## src/rtl/spi_flash_master_pkg.sv

```systemverilog
// Shared definitions for the SPI flash master: FSM state encoding and the
// IO addresses used by the top-level decode and io_din mux.
package spi_flash_master_pkg;

  typedef enum logic [1:0] {
    ST_IDLE = 2'd0,
    ST_LOW  = 2'd1,
    ST_HIGH = 2'd2
  } state_t;

  localparam logic [15:0] adr_spi_data = 16'h0010;
  localparam logic [15:0] adr_spi_cs   = 16'h0011;

  localparam int unsigned BITS_PER_XFER = 8;

endpackage

```

## src/rtl/spi_clk_div.sv

```systemverilog
// Half-period counter for the SPI master: terminal-count pulse, a sample-point
// pulse at a fixed count, and a synchronous clear used on every state change.
module spi_clk_div #(
  parameter int HALF_PERIOD = 2,
  parameter int SAMPLE_AT   = 1
) (
  input  logic i_clk,
  input  logic i_rst,
  input  logic i_en,
  input  logic i_clr,
  output logic o_tc,
  output logic o_sample
);

  localparam logic [7:0] TC_VAL  = 8'(HALF_PERIOD - 1);
  localparam logic [7:0] SMP_VAL = 8'(SAMPLE_AT);

  logic [7:0] r_cnt;

  always_ff @(posedge i_clk or posedge i_rst) begin
    if (i_rst)
      r_cnt <= '0;
    else if (i_clr)
      r_cnt <= '0;
    else if (i_en)
      r_cnt <= r_cnt + 8'd1;
  end

  assign o_tc     = i_en && (r_cnt == TC_VAL);
  assign o_sample = i_en && (r_cnt == SMP_VAL);

endmodule

```

## src/rtl/spi_flash_master.sv

```systemverilog
// Byte-wide SPI mode-0 master for the configuration flash, MSB first.
// Build option SPI_MISO_SYNC_EN: 2-flop MISO synchroniser, sampled 2 cycles into SCK high.
//
// state   | meaning
// IDLE    | no transfer, SCK low, waiting for tx_wr
// LOW     | SCK low for HALF_PERIOD cycles, MOSI holds current bit
// HIGH    | SCK high for HALF_PERIOD cycles, then next bit or finish
module spi_flash_master
  import spi_flash_master_pkg::*;
#(
  parameter int   HALF_PERIOD = 2,
  parameter logic CS_IDLE     = 1'b1
) (
  input  logic       i_clk,
  input  logic       i_reset,
  input  logic       i_tx_wr,
  input  logic [7:0] i_tx_data,
  input  logic       i_cs_wr,
  input  logic       i_cs_data,
  output logic [7:0] o_rx_data,
  output logic       o_busy,
  output logic       o_spi_sck,
  output logic       o_spi_mosi,
  input  logic       i_spi_miso,
  output logic       o_spi_ssb
);

  if (HALF_PERIOD < 1 || HALF_PERIOD > 255) begin : g_hp_range
    $error("spi_flash_master: HALF_PERIOD must be in 1..255");
  end

`ifdef SPI_MISO_SYNC_EN
  if (HALF_PERIOD < 3) begin : g_hp_sync
    $error("spi_flash_master: HALF_PERIOD must be >= 3 with SPI_MISO_SYNC_EN");
  end
  // Synchronised MISO lags 2 cycles, so sampling at count 1 of HIGH sees the rising-edge value.
  localparam int     SAMPLE_AT = 1;
  localparam state_t SAMPLE_ST = ST_HIGH;
`else
  localparam int     SAMPLE_AT = HALF_PERIOD - 1;
  localparam state_t SAMPLE_ST = ST_LOW;
`endif

  state_t     r_state;
  state_t     w_state_nxt;
  logic [7:0] r_shift;
  logic [2:0] r_bit;
  logic [7:0] r_rx_data;
  logic       r_busy;
  logic       r_sck;
  logic       r_mosi;
  logic       r_ssb;
  logic       w_miso;

  logic w_tc;
  logic w_smp;
  logic w_div_en;
  logic w_div_clr;
  logic w_start;
  logic w_rise;
  logic w_fall;
  logic w_last;
  logic w_sample;

`ifdef SPI_MISO_SYNC_EN
  logic r_miso_s1;
  logic r_miso_s2;

  always_ff @(posedge i_clk or posedge i_reset) begin
    if (i_reset) begin
      r_miso_s1 <= 1'b0;
      r_miso_s2 <= 1'b0;
    end else begin
      r_miso_s1 <= i_spi_miso;
      r_miso_s2 <= r_miso_s1;
    end
  end

  assign w_miso = r_miso_s2;
`else
  assign w_miso = i_spi_miso;
`endif

  spi_clk_div #(
    .HALF_PERIOD (HALF_PERIOD),
    .SAMPLE_AT   (SAMPLE_AT)
  ) u_clk_div (
    .i_clk    (i_clk),
    .i_rst    (i_reset),
    .i_en     (w_div_en),
    .i_clr    (w_div_clr),
    .o_tc     (w_tc),
    .o_sample (w_smp)
  );

  always_ff @(posedge i_clk or posedge i_reset) begin
    if (i_reset)
      r_state <= ST_IDLE;
    else
      r_state <= w_state_nxt;
  end

  always_comb begin
    w_state_nxt = r_state;
    case (r_state)
      ST_IDLE: if (i_tx_wr) w_state_nxt = ST_LOW;
      ST_LOW:  if (w_tc)    w_state_nxt = ST_HIGH;
      ST_HIGH: if (w_tc)    w_state_nxt = (r_bit == 3'd7) ? ST_IDLE : ST_LOW;
      default:              w_state_nxt = ST_IDLE;
    endcase
  end

  always_comb begin
    w_start   = 1'b0;
    w_rise    = 1'b0;
    w_fall    = 1'b0;
    w_last    = 1'b0;
    w_sample  = 1'b0;
    w_div_en  = 1'b0;
    case (r_state)
      ST_IDLE: w_start = i_tx_wr;
      ST_LOW: begin
        w_div_en = 1'b1;
        w_rise   = w_tc;
      end
      ST_HIGH: begin
        w_div_en = 1'b1;
        w_fall   = w_tc;
        w_last   = w_tc && (r_bit == 3'd7);
      end
      default: ;
    endcase
    w_sample  = (r_state == SAMPLE_ST) && w_smp;
    w_div_clr = w_start || w_rise || w_fall;
  end

  // MISO enters the LSB as the shift happens; MOSI is re-loaded from bit 7 on the falling edge.
  always_ff @(posedge i_clk or posedge i_reset) begin
    if (i_reset) begin
      r_shift   <= '0;
      r_bit     <= '0;
      r_rx_data <= '0;
      r_busy    <= 1'b0;
      r_sck     <= 1'b0;
      r_mosi    <= 1'b0;
      r_ssb     <= CS_IDLE;
    end else begin
      if (i_cs_wr)
        r_ssb <= i_cs_data;
      if (w_start) begin
        r_shift <= i_tx_data;
        r_mosi  <= i_tx_data[7];
        r_busy  <= 1'b1;
        r_bit   <= '0;
      end
      if (w_rise)
        r_sck <= 1'b1;
      if (w_sample)
        r_shift <= {r_shift[6:0], w_miso};
      if (w_fall) begin
        r_sck <= 1'b0;
        if (w_last) begin
          r_rx_data <= r_shift;
          r_busy    <= 1'b0;
          r_mosi    <= 1'b0;
          r_bit     <= '0;
        end else begin
          r_mosi <= r_shift[7];
          r_bit  <= r_bit + 3'd1;
        end
      end
    end
  end

  assign o_rx_data  = r_rx_data;
  assign o_busy     = r_busy;
  assign o_spi_sck  = r_sck;
  assign o_spi_mosi = r_mosi;
  assign o_spi_ssb  = r_ssb;

endmodule

```

## config.mk

```make
export PLATFORM = asap7
export DESIGN_NAME = spi_flash_master
export DESIGN_NICKNAME = d
export VERILOG_FILES = /design/src/rtl/spi_flash_master_pkg.sv /design/src/rtl/spi_clk_div.sv /design/src/rtl/spi_flash_master.sv
export SDC_FILE = /design/constraint.sdc
export NUM_CORES = 1
export LEC_CHECK = 0
export CAP_MARGIN = 15
export CORE_UTILIZATION = 40
export CORNER = WC
export DETAILED_ROUTE_END_ITERATION = 8
export DONT_BUFFER_PORTS = 1
export PLACE_DENSITY = 0.56
export RECOVER_POWER = 50
export REMOVE_ABC_BUFFERS = 1
export SLEW_MARGIN = 20
export SYNTH_ARGS = -nofsm -noshare
export SYNTH_HDL_FRONTEND = slang
export SYNTH_SLANG_ARGS = --single-unit
```

## constraint.sdc

```tcl
# times in ps, capacitances in fF
create_clock -name i_clk -period 360 [get_ports i_clk]
set_clock_uncertainty 10 [all_clocks]
set_input_delay 36 -clock i_clk [delete_from_list [all_inputs] [get_ports i_clk]]
set_output_delay 36 -clock i_clk [all_outputs]
set_load 1 [all_outputs]
```

## asap7_excerpts/config.mk

```make
# From asap7/config.mk (excerpt)
# The design's config.mk overrides what is set with ?=.
export DONT_USE_CELLS          = *x1p*_ASAP7* *xp*_ASAP7*
export DONT_USE_CELLS          += SDF* ICG*
export IO_PLACER_H             ?= M4
export IO_PLACER_V             ?= M5
export MIN_ROUTING_LAYER       ?= M2
export MIN_CLK_ROUTING_LAYER   ?= M4
export MAX_ROUTING_LAYER       ?= M7
```

## asap7_excerpts/tech.lef

```lef
# From asap7/lef/asap7_tech_1x_201209.lef (excerpt)
LAYER M2
  TYPE ROUTING ;
  DIRECTION HORIZONTAL ;
  WIDTH 0.018 ;
  PITCH 0.045 0.036 ;
END M2
LAYER M3
  TYPE ROUTING ;
  DIRECTION VERTICAL ;
  PITCH 0.036 ;
  WIDTH 0.018 ;
END M3
LAYER M4
  TYPE ROUTING ;
  DIRECTION HORIZONTAL ;
  PITCH 0.048 ;
  WIDTH 0.024 ;
END M4
LAYER M5
  TYPE ROUTING ;
  DIRECTION VERTICAL ;
  PITCH 0.048 ;
  WIDTH 0.024 ;
END M5
LAYER M6
  TYPE ROUTING ;
  DIRECTION HORIZONTAL ;
  PITCH 0.064 ;
  WIDTH 0.032 ;
END M6
LAYER M7
  TYPE ROUTING ;
  DIRECTION VERTICAL ;
  PITCH 0.064 ;
  WIDTH 0.032 ;
  TYPE ROUTING ;
  DIRECTION VERTICAL ;
END M7
# From asap7/lef/asap7sc7p5t_28_R_1x_220121a.lef (excerpt)
SITE asap7sc7p5t
  CLASS CORE ;
  SIZE 0.054 BY 0.270 ;
END asap7sc7p5t
```

## asap7_excerpts/setRC.tcl

```tcl
# From asap7/setRC.tcl (excerpt)
# Resistance in kohm and capacitance in fF, per um of wire. Final timing uses extracted values instead.
set_layer_rc -layer M2 -resistance 4.62311E-02 -capacitance 1.84542E-01
set_layer_rc -layer M3 -resistance 3.63251E-02 -capacitance 1.53955E-01
set_layer_rc -layer M4 -resistance 2.03083E-02 -capacitance 1.89434E-01
set_layer_rc -layer M5 -resistance 1.93005E-02 -capacitance 1.71593E-01
set_layer_rc -layer M6 -resistance 1.18619E-02 -capacitance 1.76146E-01
set_layer_rc -layer M7 -resistance 1.25311E-02 -capacitance 1.47030E-01
set_wire_rc -signal -resistance 3.23151E-02 -capacitance 1.73323E-01
set_wire_rc -clock -resistance 5.13971E-02 -capacitance 1.44549E-01
```

## asap7_excerpts/cells.lib

```liberty
/* An excerpt, not the whole library; the values are those that the flow read. It holds, for a
   selection of cell families, the type with the most instances after synthesis of the first run.
   Some cells of the worst setup path after layout of the first run are included. Some of that
   path's arcs have their delay table, in full. All files have the units and conditions of the
   first. Everything else is left out. */
/* asap7/lib/NLDM/asap7sc7p5t_INVBUF_RVT_SS_nldm_220122.lib.gz */
library (asap7sc7p5t_INVBUF_RVT_SS_nldm_211120) {
  delay_model : table_lookup;
  capacitive_load_unit (1,ff);
  leakage_power_unit : "1pW";
  time_unit : "1ps";
  voltage_unit : "1V";
  input_threshold_pct_fall : 50;
  input_threshold_pct_rise : 50;
  nom_temperature : 100;
  nom_voltage : 0.63;
  output_threshold_pct_fall : 50;
  output_threshold_pct_rise : 50;
  slew_lower_threshold_pct_fall : 10;
  slew_lower_threshold_pct_rise : 10;
  slew_upper_threshold_pct_fall : 90;
  slew_upper_threshold_pct_rise : 90;
  operating_conditions (PVT_0P63V_100C) {
    process : 1;
    temperature : 100;
    voltage : 0.63;
  }
  lu_table_template (delay_template_7x7_x1) {
    variable_1 : input_net_transition;
    variable_2 : total_output_net_capacitance;
  }
  cell (BUFx3_ASAP7_75t_R) {
    area : 0.08748;
    pin (Y) {
      direction : output;
      function : "A";
      max_capacitance : 92.16;
      timing () {
        related_pin : "A";
        timing_sense : positive_unate;
        timing_type : combinational;
        cell_fall (delay_template_7x7_x1) {
          index_1 ("5, 10, 20, 40, 80, 160, 320");
          index_2 ("1.44, 2.88, 5.76, 11.52, 23.04, 46.08, 92.16");
          values ( \
            "24.8193, 28.1881, 33.8516, 43.8214, 62.7618, 100.097, 174.548", \
            "26.432, 29.8185, 35.4588, 45.4512, 64.3912, 101.754, 176.216", \
            "30.0864, 33.4763, 39.1304, 49.1311, 68.0859, 105.434, 179.877", \
            "37.0392, 40.4033, 46.0787, 56.0753, 74.8951, 112.239, 186.67", \
            "47.6339, 51.3206, 57.2445, 67.4644, 86.3942, 123.388, 197.774", \
            "61.529, 65.5229, 72.0153, 82.5057, 101.724, 138.992, 212.794", \
            "79.2514, 83.8899, 91.0093, 102.165, 121.673, 158.937, 233.361" \
          );
        }
      }
    }
    pin (A) {
      direction : input;
      capacitance : 0.587707;
      rise_capacitance : 0.587656;
      fall_capacitance : 0.587707;
    }
  }
  cell (INVx1_ASAP7_75t_R) {
    area : 0.04374;
    leakage_power () {
      value : 707.158;
    }
    pin (Y) {
      direction : output;
      function : "!A";
      max_capacitance : 46.08;
    }
    pin (A) {
      direction : input;
      capacitance : 0.578766;
      rise_capacitance : 0.578766;
      fall_capacitance : 0.578112;
    }
  }
}
/* asap7/lib/NLDM/asap7sc7p5t_SEQ_RVT_SS_nldm_220123.lib */
library (asap7sc7p5t_SEQ_RVT_SS_nldm_220123) {
  lu_table_template (delay_template_7x7) {
    variable_1 : input_net_transition;
    variable_2 : total_output_net_capacitance;
  }
  cell (DFFASRHQNx1_ASAP7_75t_R) {
    area : 0.37908;
    leakage_power () {
      value : 4004.39;
    }
    pin (QN) {
      direction : output;
      function : "IQN";
      max_capacitance : 46.08;
      timing () {
        related_pin : "CLK";
        timing_sense : non_unate;
        timing_type : rising_edge;
        cell_rise (delay_template_7x7) {
          index_1 ("5, 10, 20, 40, 80, 160, 320");
          index_2 ("0.72, 1.44, 2.88, 5.76, 11.52, 23.04, 46.08");
          values ( \
            "75.4111, 83.5419, 97.0244, 119.339, 158.132, 232.379, 380.235", \
            "77.2531, 85.3986, 98.8772, 121.191, 159.987, 234.236, 382.081", \
            "80.9714, 89.1247, 102.605, 124.919, 163.711, 237.961, 385.814", \
            "87.9139, 96.0466, 109.524, 131.846, 170.7, 245.036, 392.446", \
            "98.813, 106.946, 120.426, 142.748, 181.592, 255.913, 403.476", \
            "114.235, 122.371, 135.837, 158.144, 196.988, 271.286, 418.959", \
            "135.732, 143.872, 157.338, 179.663, 218.5, 292.651, 440.443" \
          );
        }
      }
    }
    pin (CLK) {
      direction : input;
      capacitance : 0.433982;
      rise_capacitance : 0.433982;
      fall_capacitance : 0.433396;
    }
    pin (D) {
      direction : input;
      capacitance : 0.527811;
      rise_capacitance : 0.527811;
      fall_capacitance : 0.521693;
    }
    pin (RESETN) {
      direction : input;
      capacitance : 0.704025;
      rise_capacitance : 0.704025;
      fall_capacitance : 0.701066;
    }
    pin (SETN) {
      direction : input;
      capacitance : 1.02641;
      rise_capacitance : 1.02641;
      fall_capacitance : 1.0259;
    }
    ff (IQN,IQNN) {
      clear : "!SETN";
      clocked_on : "CLK";
      next_state : "!D";
      preset : "!RESETN";
    }
  }
}
/* asap7/lib/NLDM/asap7sc7p5t_SIMPLE_RVT_SS_nldm_211120.lib.gz */
library (asap7sc7p5t_SIMPLE_RVT_SS_nldm_211120) {
  cell (AND4x1_ASAP7_75t_R) {
    area : 0.10206;
    leakage_power () {
      value : 1383.4;
    }
    pin (Y) {
      direction : output;
      function : "(A * B * C * D)";
      max_capacitance : 46.08;
    }
    pin (A) {
      direction : input;
      capacitance : 0.553061;
      rise_capacitance : 0.552403;
      fall_capacitance : 0.553061;
    }
    pin (B) {
      direction : input;
      capacitance : 0.510941;
      rise_capacitance : 0.510941;
      fall_capacitance : 0.502132;
    }
    pin (C) {
      direction : input;
      capacitance : 0.507309;
      rise_capacitance : 0.507309;
      fall_capacitance : 0.496968;
    }
    pin (D) {
      direction : input;
      capacitance : 0.526481;
      rise_capacitance : 0.526481;
      fall_capacitance : 0.514802;
    }
  }
  cell (NAND2x1_ASAP7_75t_R) {
    area : 0.08748;
    leakage_power () {
      value : 1019.9;
    }
    pin (Y) {
      direction : output;
      function : "(!A) + (!B)";
      max_capacitance : 46.08;
    }
    pin (A) {
      direction : input;
      capacitance : 0.924899;
      rise_capacitance : 0.924899;
      fall_capacitance : 0.89242;
    }
    pin (B) {
      direction : input;
      capacitance : 0.924444;
      rise_capacitance : 0.924352;
      fall_capacitance : 0.924444;
    }
  }
}
```

# The excerpt's cells in the synthesized netlist of the first run

Instances and area:

| cell type        | number | area of all instances (µm²) |
|---|---|---|
| INVx1            | 38     | 1.662 |
| DFFASRHQNx1      | 33     | 12.510 |
| AND4x1           | 24     | 2.449 |
| NAND2x1          | 12     | 1.050 |
| BUFx3            | 2      | 0.175 |
| other types (19) | 73     | 7.640 |
| total            | 182    | 25.486 |

# Cell delays on the worst setup path of the routed design of the first run

Loads are pin plus wire capacitance. Wire resistance can move a delay away from a plain table lookup.

Path kind: flip-flop to flip-flop
Launch clock arrival: 75.1 ps

Arcs:

| cell type   | timing arc | edges        | input wire delay (ps) | slew at the input (ps) | load (fF) | arc delay (ps) | arrival at the output (ps) |
|---|---|---|---|---|---|---|---|
| DFFASRHQNx1 | CLK -> QN  | rise -> rise | 0.0                   | 46.8                   | 2.56      | 108.2          | 183.3 |
| NAND2x1     | B -> Y     | rise -> fall | 0.4                   | 58.4                   | 0.61      | 19.0           | 202.7 |
| OR5x1       | D -> Y     | fall -> fall | 0.1                   | 20.9                   | 3.12      | 92.4           | 295.2 |
| BUFx3       | A -> Y     | fall -> fall | 0.2                   | 52.3                   | 1.75      | 41.0           | 336.4 |
| OA21x2      | A1 -> Y    | fall -> fall | 0.2                   | 14.9                   | 5.28      | 50.8           | 387.4 |
| AO221x1     | B1 -> Y    | fall -> fall | 1.0                   | 38.2                   | 1.05      | 52.1           | 440.5 |

Arrival time: 440.7 ps
Data required time: 421.0 ps
Setup slack: -19.7 ps

==> results.cfg, run 1 <==
[drt]
vias = 2095
via_per_inst = 6.39
ant_nets = 0
drcViolationCount = 0
drt-total-wl_um = 543
routedWlPerCell_um = 1.66
first_iter_violations = 79
firstDrtPassIters = 4
dr_wl_m3_um = 279
wl_m2_um = 196
dr_wl_m4_um = 47

[clock_tree]
cts_sinks = 33
cts_inserted_buffers = 5
cts_buffer_depth = 2
insertion_delay_ps = 76
cts_tree = built
htree_levels = 2
cts-root-buf = BUFx2
path_clk_slew_ps = 48

[sta]
hold_viol = 0
post-route-min-period_ps = 380
worst_pin_slew_ps = 140
period_share_pct = 105
maxSlewHeadroom_pct = 56.1
rsz0062_at_grt = yes
fmax_ghz = 2.63
slew_viol_final = 0
finalSetupViolCount = 25
setup_slack_ps = -19.7

[finish]
syn_to_final_growth_pct = 31.9
final_cell_mix = BUFx2, INVx1, DFFASRHQNx1, TIEHIx1, AND4x1
insertedDiodeCount = 0
finalInstanceArea_um2 = 33.6
fill_cells = 335
drive_gt1_share_pct = 31.5
nNetsFinal = 283
mostFrequentLayoutCell = BUFx2
postLayoutCoreUtil_pct = 54.1
layoutNonFillerInstCount = 328

[yosys]
yosysWarnings = 1
synth_compound_gate_area_share_pct = 17.0
syn_area_um2 = 25.5
synth_adder_area_share_pct = 0
synth_cell_type_count = 24
ys_async_sr_fraction_pct = 100
postSynthAreaPerCell_um2 = 0.140
synth_ff_type = DFFASRHQNx1
synth_xor_area_share_pct = 0.629
yosysTopAreaCellShare_pct = 49.1
synth_comb_area_leader = simple AND/OR/NAND/NOR gates
synth.ff_latch_count = 33
ys_top_cells_by_area = DFFASRHQNx1, AND4x1, INVx1
yosysSeqAreaShare_pct = 49.1
synthSimpleGateAreaFrac_pct = 22.7
syn_inst = 182
synth_top_area_cell = DFFASRHQNx1

[setup_path]
crit_type = reg -> reg
critPathCaptureType = flip-flop
cp-start-kind = flip-flop
arrival_ps = 441
crit_fanout = 8
critPathRequiredTime_ps = 421

[placed_design]
place_ws_ps = -20.0
hpwl_um = 368
portBuffers = 0
dp_cells = 283
place_area_um2 = 29.4
gp_congestion = 0.560

[grt]
grt_use_total_pct = 6.75
grt_pass1_vias = 1928
gr-total-overflow = 0
grt_pass1_wl_um = 859
grt_max_degree = 22

[floorplanning]
std_cell_rows = 29
dieArea_um2 = 99.6
ios = 26
die_h_um = 9.98
start_util_pct = 41.0
core-area_um2 = 62.2
die-width_um = 9.98

[status]
violations = negative setup slack
outcome = finished, violations left

[power]
peakVddDrop_v = 0.00235
leakage_nw = 342
pwr_density_cell_mw_per_mm2 = 10400

[flow_run]
maxCapViolCount = 0

[min_path]
hold_class = in -> reg
-- power breakdown --
part            total, W  internal, W  switching [W]
Combinational   0.000174    0.0000828      0.0000905
Clock          0.0000633    0.0000347      0.0000285
Sequential      0.000112    0.0000968      0.0000149
-- cells in the mapped netlist, types with 2 or more instances --
| library cell | instances |
|---|---|
| AND2x2 | 5 |
| NOR2x1 | 6 |
| OR3x1 | 2 |
| OA21x2 | 4 |
| NAND2x1 | 12 |
| OA211x2 | 2 |
| AOI21x1 | 9 |
| AND3x1 | 5 |
| AO221x1 | 11 |
| AND5x1 | 2 |
| AND4x1 | 24 |
| INVx1 | 38 |
| OR2x2 | 3 |
| BUFx3 | 2 |
| BUFx6f | 2 |
| BUFx2 | 7 |
| AO21x1 | 9 |
| DFFASRHQNx1 | 33 |
-- metrics by stage --
stage               setup TNS (ps)  hold WS, ps  power, W
floorplan                     -853         37.3  0.000222
global placement              -322         37.9  0.000249
detailed placement            -400         38.3  0.000251
CTS                           -299         4.70  0.000328
global route                  -526         2.59  0.000360
finish                        -273         6.72  0.000349
-- worst paths after layout --
check	from	endpoint	slack, ps	cells past startpoint
setup / recovery	u_clk_div.r_cnt[1]$_DFFE_PP0P_	r_shift[1]$_DFFE_PP0P_	-20	5
setup reg to reg	u_clk_div.r_cnt[1]$_DFFE_PP0P_	r_shift[1]$_DFFE_PP0P_	-20	5
max in group asynchronous	i_reset	r_shift[0]$_DFFE_PP0P_	224	5
hold / removal	i_tx_data[7]	o_spi_mosi$_DFFE_PP0P_	7	3
hold reg to reg	o_rx_data[7]$_DFFE_PP0P_	o_rx_data[7]$_DFFE_PP0P_	73	1
min in group asynchronous	i_reset	o_spi_ssb$_DFFE_PP1P_	29	5
-- final cells by class --
cell class                      instances  area, µm²  area share [%]
Tie cell                               33       1.44            4.29
Sequential cell                        33       12.5            37.2
Clock buffer                            8      0.919            2.73
Timing Repair Buffer                   57       4.46            13.3
Tap cell                               58       1.69            5.03
Multi-Input combinational cell        101       10.9            32.5
Inverter                               38       1.66            4.94
-- routing by layer --
layer  GRT usage (%)  vias to the layer above  share of wire (%)
M7                 0                        -                  0
M6                 0                        0                  0
M5              1.89                        0                3.3
M4              2.34                       28                8.7
M3              14.1                      149                 51
M2              14.5                     1150                 36
M1                 -                      768                  -
-- kinds of logic (layout without fill, tap and decap cells) --
logic type / after synthesis / after routing
and+or+nand+nor: 61 / 62
buffers and inverters: 49 / 103
AOI/OAI and AO/OA: 37 / 38
DFF: 33 / 33
other: 1 / 33
xor gates and xnor gates: 1 / 1
-- timing repair --
item,CTS,global route
setup endpoints to repair,30,30
pin swaps,3,8
gates cloned,1,1
hold buffers,27,1
setup buffers,1,6
resized for setup,5,4
hold endpoints to repair,35,1
-- registers in the layout, summed over array words and instances, names as in the netlist --
name,cells
o_spi_mosi,1
o_spi_sck,1
o_rx_data,8
r_state,2
r_bit,3
r_shift,8
o_spi_ssb,1
u_clk_div.r_cnt,8
o_busy,1
-- critical path: stages, from the launching register on --
cell and delay [ps]:
DFFASRHQNx1 108, NAND2x1 19, OR5x1 92, BUFx3 41, OA21x2 51, AO221x1 52
Power figures use the tool's default switching activity.
==> run 2: changes to the inputs <==
CTS_BUF_LIST = BUFx8_ASAP7_75t_R BUFx16f_ASAP7_75t_R   (was not set)
==> run 2 against run 1 <==
Effect of this change:
- global-route usage about the same
- setup slack better by 3.1 ps
- maximum frequency up 0.81%
- the run still ends with negative setup slack unresolved
==> results.cfg, run 2 (same netlist as run 1, synthesis figures left out) <==
[status]
outcome = finished, violations left
violations = negative setup slack

[finish]
layoutNonFillerInstCount = 319
mostFrequentLayoutCell = BUFx2
postLayoutCoreUtil_pct = 53.9
fill_cells = 328
syn_to_final_growth_pct = 31.4
register_area_um2 = 12.5
multiInputGateArea_um2 = 11.0
drive_gt1_share_pct = 29.9
finalInstanceArea_um2 = 33.5
nNetsFinal = 274
insertedDiodeCount = 0
final_cell_mix = BUFx2, INVx1, DFFASRHQNx1, TIEHIx1, AND4x1

[drt]
drcViolationCount = 0
drt-total-wl_um = 535
ant_nets = 0
vias = 2005
via_per_inst = 6.29
first_iter_violations = 70
routedWlPerCell_um = 1.68
firstDrtPassIters = 4

[clock_tree]
cts_sinks = 33
cts_inserted_buffers = 5
cts_buffer_depth = 2
path_clk_slew_ps = 21
cts_tree = built
htree_levels = 2
cts-root-buf = BUFx8
insertion_delay_ps = 66

[sta]
rsz0062_at_grt = yes
post-route-min-period_ps = 377
slew_viol_final = 0
maxSlewHeadroom_pct = 64.3
hold_viol = 0
period_share_pct = 105
finalSetupViolCount = 18
holdWs_ps = 3.06
setup_slack_ps = -16.6
fmax_ghz = 2.66
worst_pin_slew_ps = 114

[power]
clock_power_share_pct = 22.3
switchingPower_w = 0.000135
pwr_density_cell_mw_per_mm2 = 10900
p_total_w = 0.000365
peakVddDrop_v = 0.00323
p_sw_share_pct = 36.9
pwr-share-seq_pct = 30.8
leakage_nw = 346
p_int_w = 0.000230
p_comb_share_pct = 46.9

[setup_path]
critPathCaptureType = flip-flop
crit_fanout = 8
cp-start-kind = flip-flop
arrival_ps = 424
rrSetupSlack_ps = -17
critPathRequiredTime_ps = 408
r2r_cells = 5
crit_type = reg -> reg
r2r_start = u_clk_div.r_cnt[1]$_DFFE_PP0P_
r2r-end = r_shift[1]$_DFFE_PP0P_

[floorplanning]
core-area_um2 = 62.2
ios = 26
start_util_pct = 41.0
die-width_um = 9.98
dieArea_um2 = 99.6
die_h_um = 9.98
std_cell_rows = 29

[min_path]
hp-start = i_spi_miso
hold_depth = 2
hold_class = in -> reg
holdPathEnd = r_shift[0]$_DFFE_PP0P_

[placed_design]
place_area_um2 = 29.4
portBuffers = 0
dp_cells = 283
gp_congestion = 0.560
hpwl_um = 368

[grt]
grt_use_total_pct = 6.75
grt_pass1_wl_um = 853
grt_pass1_vias = 1939
grt_max_degree = 18
gr-total-overflow = 0

[flow_run]
maxCapViolCount = 0
run 2: critical path: stages (launching register included):
cell         delay, ps
DFFASRHQNx1        101
NAND2x1             19
OR5x1               93
BUFx3               41
OA21x2              50
AO221x1             53
run 2: cell type report:
type	instances	area share, %
inverter	38	5.05
multi-input combinational	101	32.8
clock inverter	1	0.174
clock buffer	7	3.66
tie	33	4.31
tap	58	5.05
sequential	33	37.4
timing repair buffer	48	11.6
run 2: power by group through the flow:
| stage | combinational [W] | sequential, W | clock [W] |
|---|---|---|---|
| 4_1_cts | 0.000152 | 0.000112 | 0.0000822 |
| 3_5_place_dp | 0.000138 | 0.000113 | 0 |
| 3_3_place_gp | 0.000136 | 0.000113 | 0 |
| 2_1_floorplan | 0.000103 | 0.000119 | 0 |
| 6_report | 0.000171 | 0.000113 | 0.0000816 |
| 5_1_grt | 0.000179 | 0.000114 | 0.0000847 |
run 2: metal layers:
metal / vias up / wire length, µm / track usage, %
M7: - / 0 / 0
M2: 1098 / 197 / 14.6
M4: 33 / 46 / 2.10
M6: 0 / 0 / 0
M3: 124 / 269 / 13.6
M5: 0 / 22 / 2.61
M1: 750 / - / -
run 2: per-stage QoR:
step	worst slack (ps)	TNS, ps
CTS	-12.6	-169
global placement	-16.6	-322
floorplan	-50.4	-853
global route	-22.3	-310
finish	-16.6	-172
detailed placement	-20.0	-400
run 2: worst max path at each step:
stage                                         from                        endpoint  slack [ps]  cells after the start
finish              u_clk_div.r_cnt[1]$_DFFE_PP0P_          r_shift[1]$_DFFE_PP0P_         -17                      5
global route        u_clk_div.r_cnt[1]$_DFFE_PP0P_          r_shift[1]$_DFFE_PP0P_         -22                      5
CTS                 u_clk_div.r_cnt[4]$_DFFE_PP0P_        o_rx_data[4]$_DFFE_PP0P_         -13                      5
detailed placement  u_clk_div.r_cnt[1]$_DFFE_PP0P_        o_rx_data[4]$_DFFE_PP0P_         -20                      5
global placement            r_state[1]$_DFFE_PP0P_  u_clk_div.r_cnt[4]$_DFFE_PP0P_         -17                      5
floorplan                   r_state[1]$_DFFE_PP0P_  u_clk_div.r_cnt[1]$_DFFE_PP0P_         -50                      4
run 2: repair_timing:
action                                  4_1_cts  5_1_grt
cloned                                        1        1
hold endpoints to repair                     34        0
endpoints found under the setup margin       29       30
gates resized for setup                       5       14
setup buffers                                 1        2
hold buffers                                 23        0
pin swaps                                     3       11
==> run 3: changes to the inputs <==
CTS_CLUSTER_DIAMETER = 8   (was not set)
PLACE_DENSITY = 0.54   (was 0.56)
clock period = 415 ps   (was 360 ps; I/O delays follow)
==> run 3 against run 2 <==
Effect of this change:
- the run now ends clean
- total power fell by 23%
- via count fell by 6.4%
- worst hold slack lost 1.7 ps
- utilization is 4.4 points lower
- critical path type unchanged
- largest cell class unchanged
==> results.cfg, run 3 (same netlist as run 1, synthesis figures left out) <==
[drt]
drt-total-wl_um = 480
ant_nets = 0
firstDrtPassIters = 2
via_per_inst = 6.34
routedWlPerCell_um = 1.62
first_iter_violations = 74
drcViolationCount = 0
vias = 1876

[setup_path]
path_cells = NAND2x1, OR5x1, OR3x1, AOI21x1
critPathBufInv = 0
crit_type = reg -> reg
arrival_ps = 427
critPathTopFamily = simple AND/OR/NAND/NOR gates
critical_path.max_stage_delay_ps = 107
crit_fanout = 8
critPathCaptureType = flip-flop
cp-start-kind = flip-flop
critPathRequiredTime_ps = 439
cp_slowest_cell = OR5x1

[finish]
drive_gt1_share_pct = 21.4
mostFrequentLayoutCell = INVx1
insertedDiodeCount = 0
nNetsFinal = 251
final_cell_mix = INVx1, DFFASRHQNx1, TIEHIx1
syn_to_final_growth_pct = 20.6

[floorplanning]
die_h_um = 9.98
dieArea_um2 = 99.6
ios = 26
std_cell_rows = 29
start_util_pct = 41.0
die-width_um = 9.98
core-area_um2 = 62.2

[sta]
slew_viol_final = 0
worst_pin_slew_ps = 126
post-route-min-period_ps = 403
rsz0062_at_grt = no
maxSlewHeadroom_pct = 60.7
hold_viol = 0
finalSetupViolCount = 0
period_share_pct = 97.1
fin_setup_tns_ps = 0
fmax_ghz = 2.48

[power]
leakage_nw = 283
pwr_density_cell_mw_per_mm2 = 9140
p_total_w = 0.000281
peakVddDrop_v = 0.00259

[clock_tree]
cts-root-buf = BUFx8
insertion_delay_ps = 67
cts_sinks = 33
htree_levels = 2
cts_inserted_buffers = 5
cts_buffer_depth = 2
path_clk_slew_ps = 22
cts_tree = built
post_cts.repair.setup_buffers = 0

[grt]
grt_use_total_pct = 6.26
grt_pass1_vias = 1794
grt_max_degree = 20
gr-total-overflow = 0
grt_pass1_wl_um = 801

[status]
outcome = finished, final reports clean

[flow_run]
maxCapViolCount = 0

[placed_design]
portBuffers = 0
gp_congestion = 0.538
hpwl_um = 351

[min_path]
hold_class = in -> reg
-- run 3: cell types whose count changed in the layout (fill, tap and decap cells not counted), moves of 2 or more --
cell / change
BUFx2: -13
BUFx6f: -4
BUFx3: -4
INVx1: +2
BUFx8: -2
-- run 3: power by group --
group | switching (W) | internal (W) | leakage [nW]
clock | 0.0000268 | 0.0000339 | 19.3
sequential | 0.0000141 | 0.0000846 | 69.6
combinational | 0.0000672 | 0.0000540 | 194
total | 0.000108 | 0.000173 | 283
-- run 3: final timing paths --
| check | startpoint | to | slack, ps | cells after the start |
|---|---|---|---|---|
| setup / recovery | u_clk_div.r_cnt[1]$_DFFE_PP0P_ | o_rx_data[7]$_DFFE_PP0P_ | 12 | 4 |
| hold / removal | i_cs_wr | o_spi_ssb$_DFFE_PP1P_ | 1 | 2 |
| setup reg to reg | u_clk_div.r_cnt[1]$_DFFE_PP0P_ | o_rx_data[7]$_DFFE_PP0P_ | 12 | 4 |
| hold reg to reg | o_rx_data[5]$_DFFE_PP0P_ | o_rx_data[5]$_DFFE_PP0P_ | 74 | 1 |
| max in group asynchronous | i_reset | r_state[1]$_DFFE_PP0P_ | 271 | 5 |
| min in group asynchronous | i_reset | o_spi_ssb$_DFFE_PP1P_ | 19 | 4 |
-- run 3: cell type report --
cell class / instances / area [µm²]
tie cells: 33 / 1.44
inverters: 38 / 1.66
well taps: 58 / 1.69
repair buffers: 27 / 2.00
clock inverters: 3 / 0.204
flip-flops and latches: 33 / 12.5
fillers: 335 / 31.4
multi-input cells: 99 / 10.4
clock buffers: 5 / 0.875
-- run 3: stage by stage --
| stage | hold WS, ps | instances | setup WS [ps] | utilization, % | area [µm²] |
|---|---|---|---|---|---|
| 4_1_cts | 0.656 | 296 | 8.34 | 49.4 | 30.7 |
| 5_1_grt | 0.213 | 296 | 0.715 | 49.4 | 30.7 |
| 2_1_floorplan | 42.8 | 203 | 4.58 | - | 25.9 |
| 6_report | 1.34 | 296 | 11.9 | 49.4 | 30.7 |
| 3_3_place_gp | 34.4 | 269 | 24.3 | 45.4 | 28.2 |
| 3_5_place_dp | 35.1 | 269 | 18.1 | 45.4 | 28.2 |
-- run 3: worst reg2reg max path, delay by kind of cell, from the launching register on --
| kind | cells | stage delay, ps |
|---|---|---|
| flip-flops | 1 | 103 |
| AO/OA/AOI/OAI | 1 | 31 |
| AND/OR/NAND/NOR | 3 | 226 |
-- run 3: timing repair --
item                       CTS  global route
setup endpoints to repair    0             1
gates resized for setup      0             2
hold endpoints to repair    25             0
hold buffers                19             0
-- run 3: routing by layer --
layer  track usage, %  wire length [µm]
M5               2.53                23
M6                  0                 0
M2               13.7               186
M7                  0                 0
M4               2.14                45
M3               12.3               224
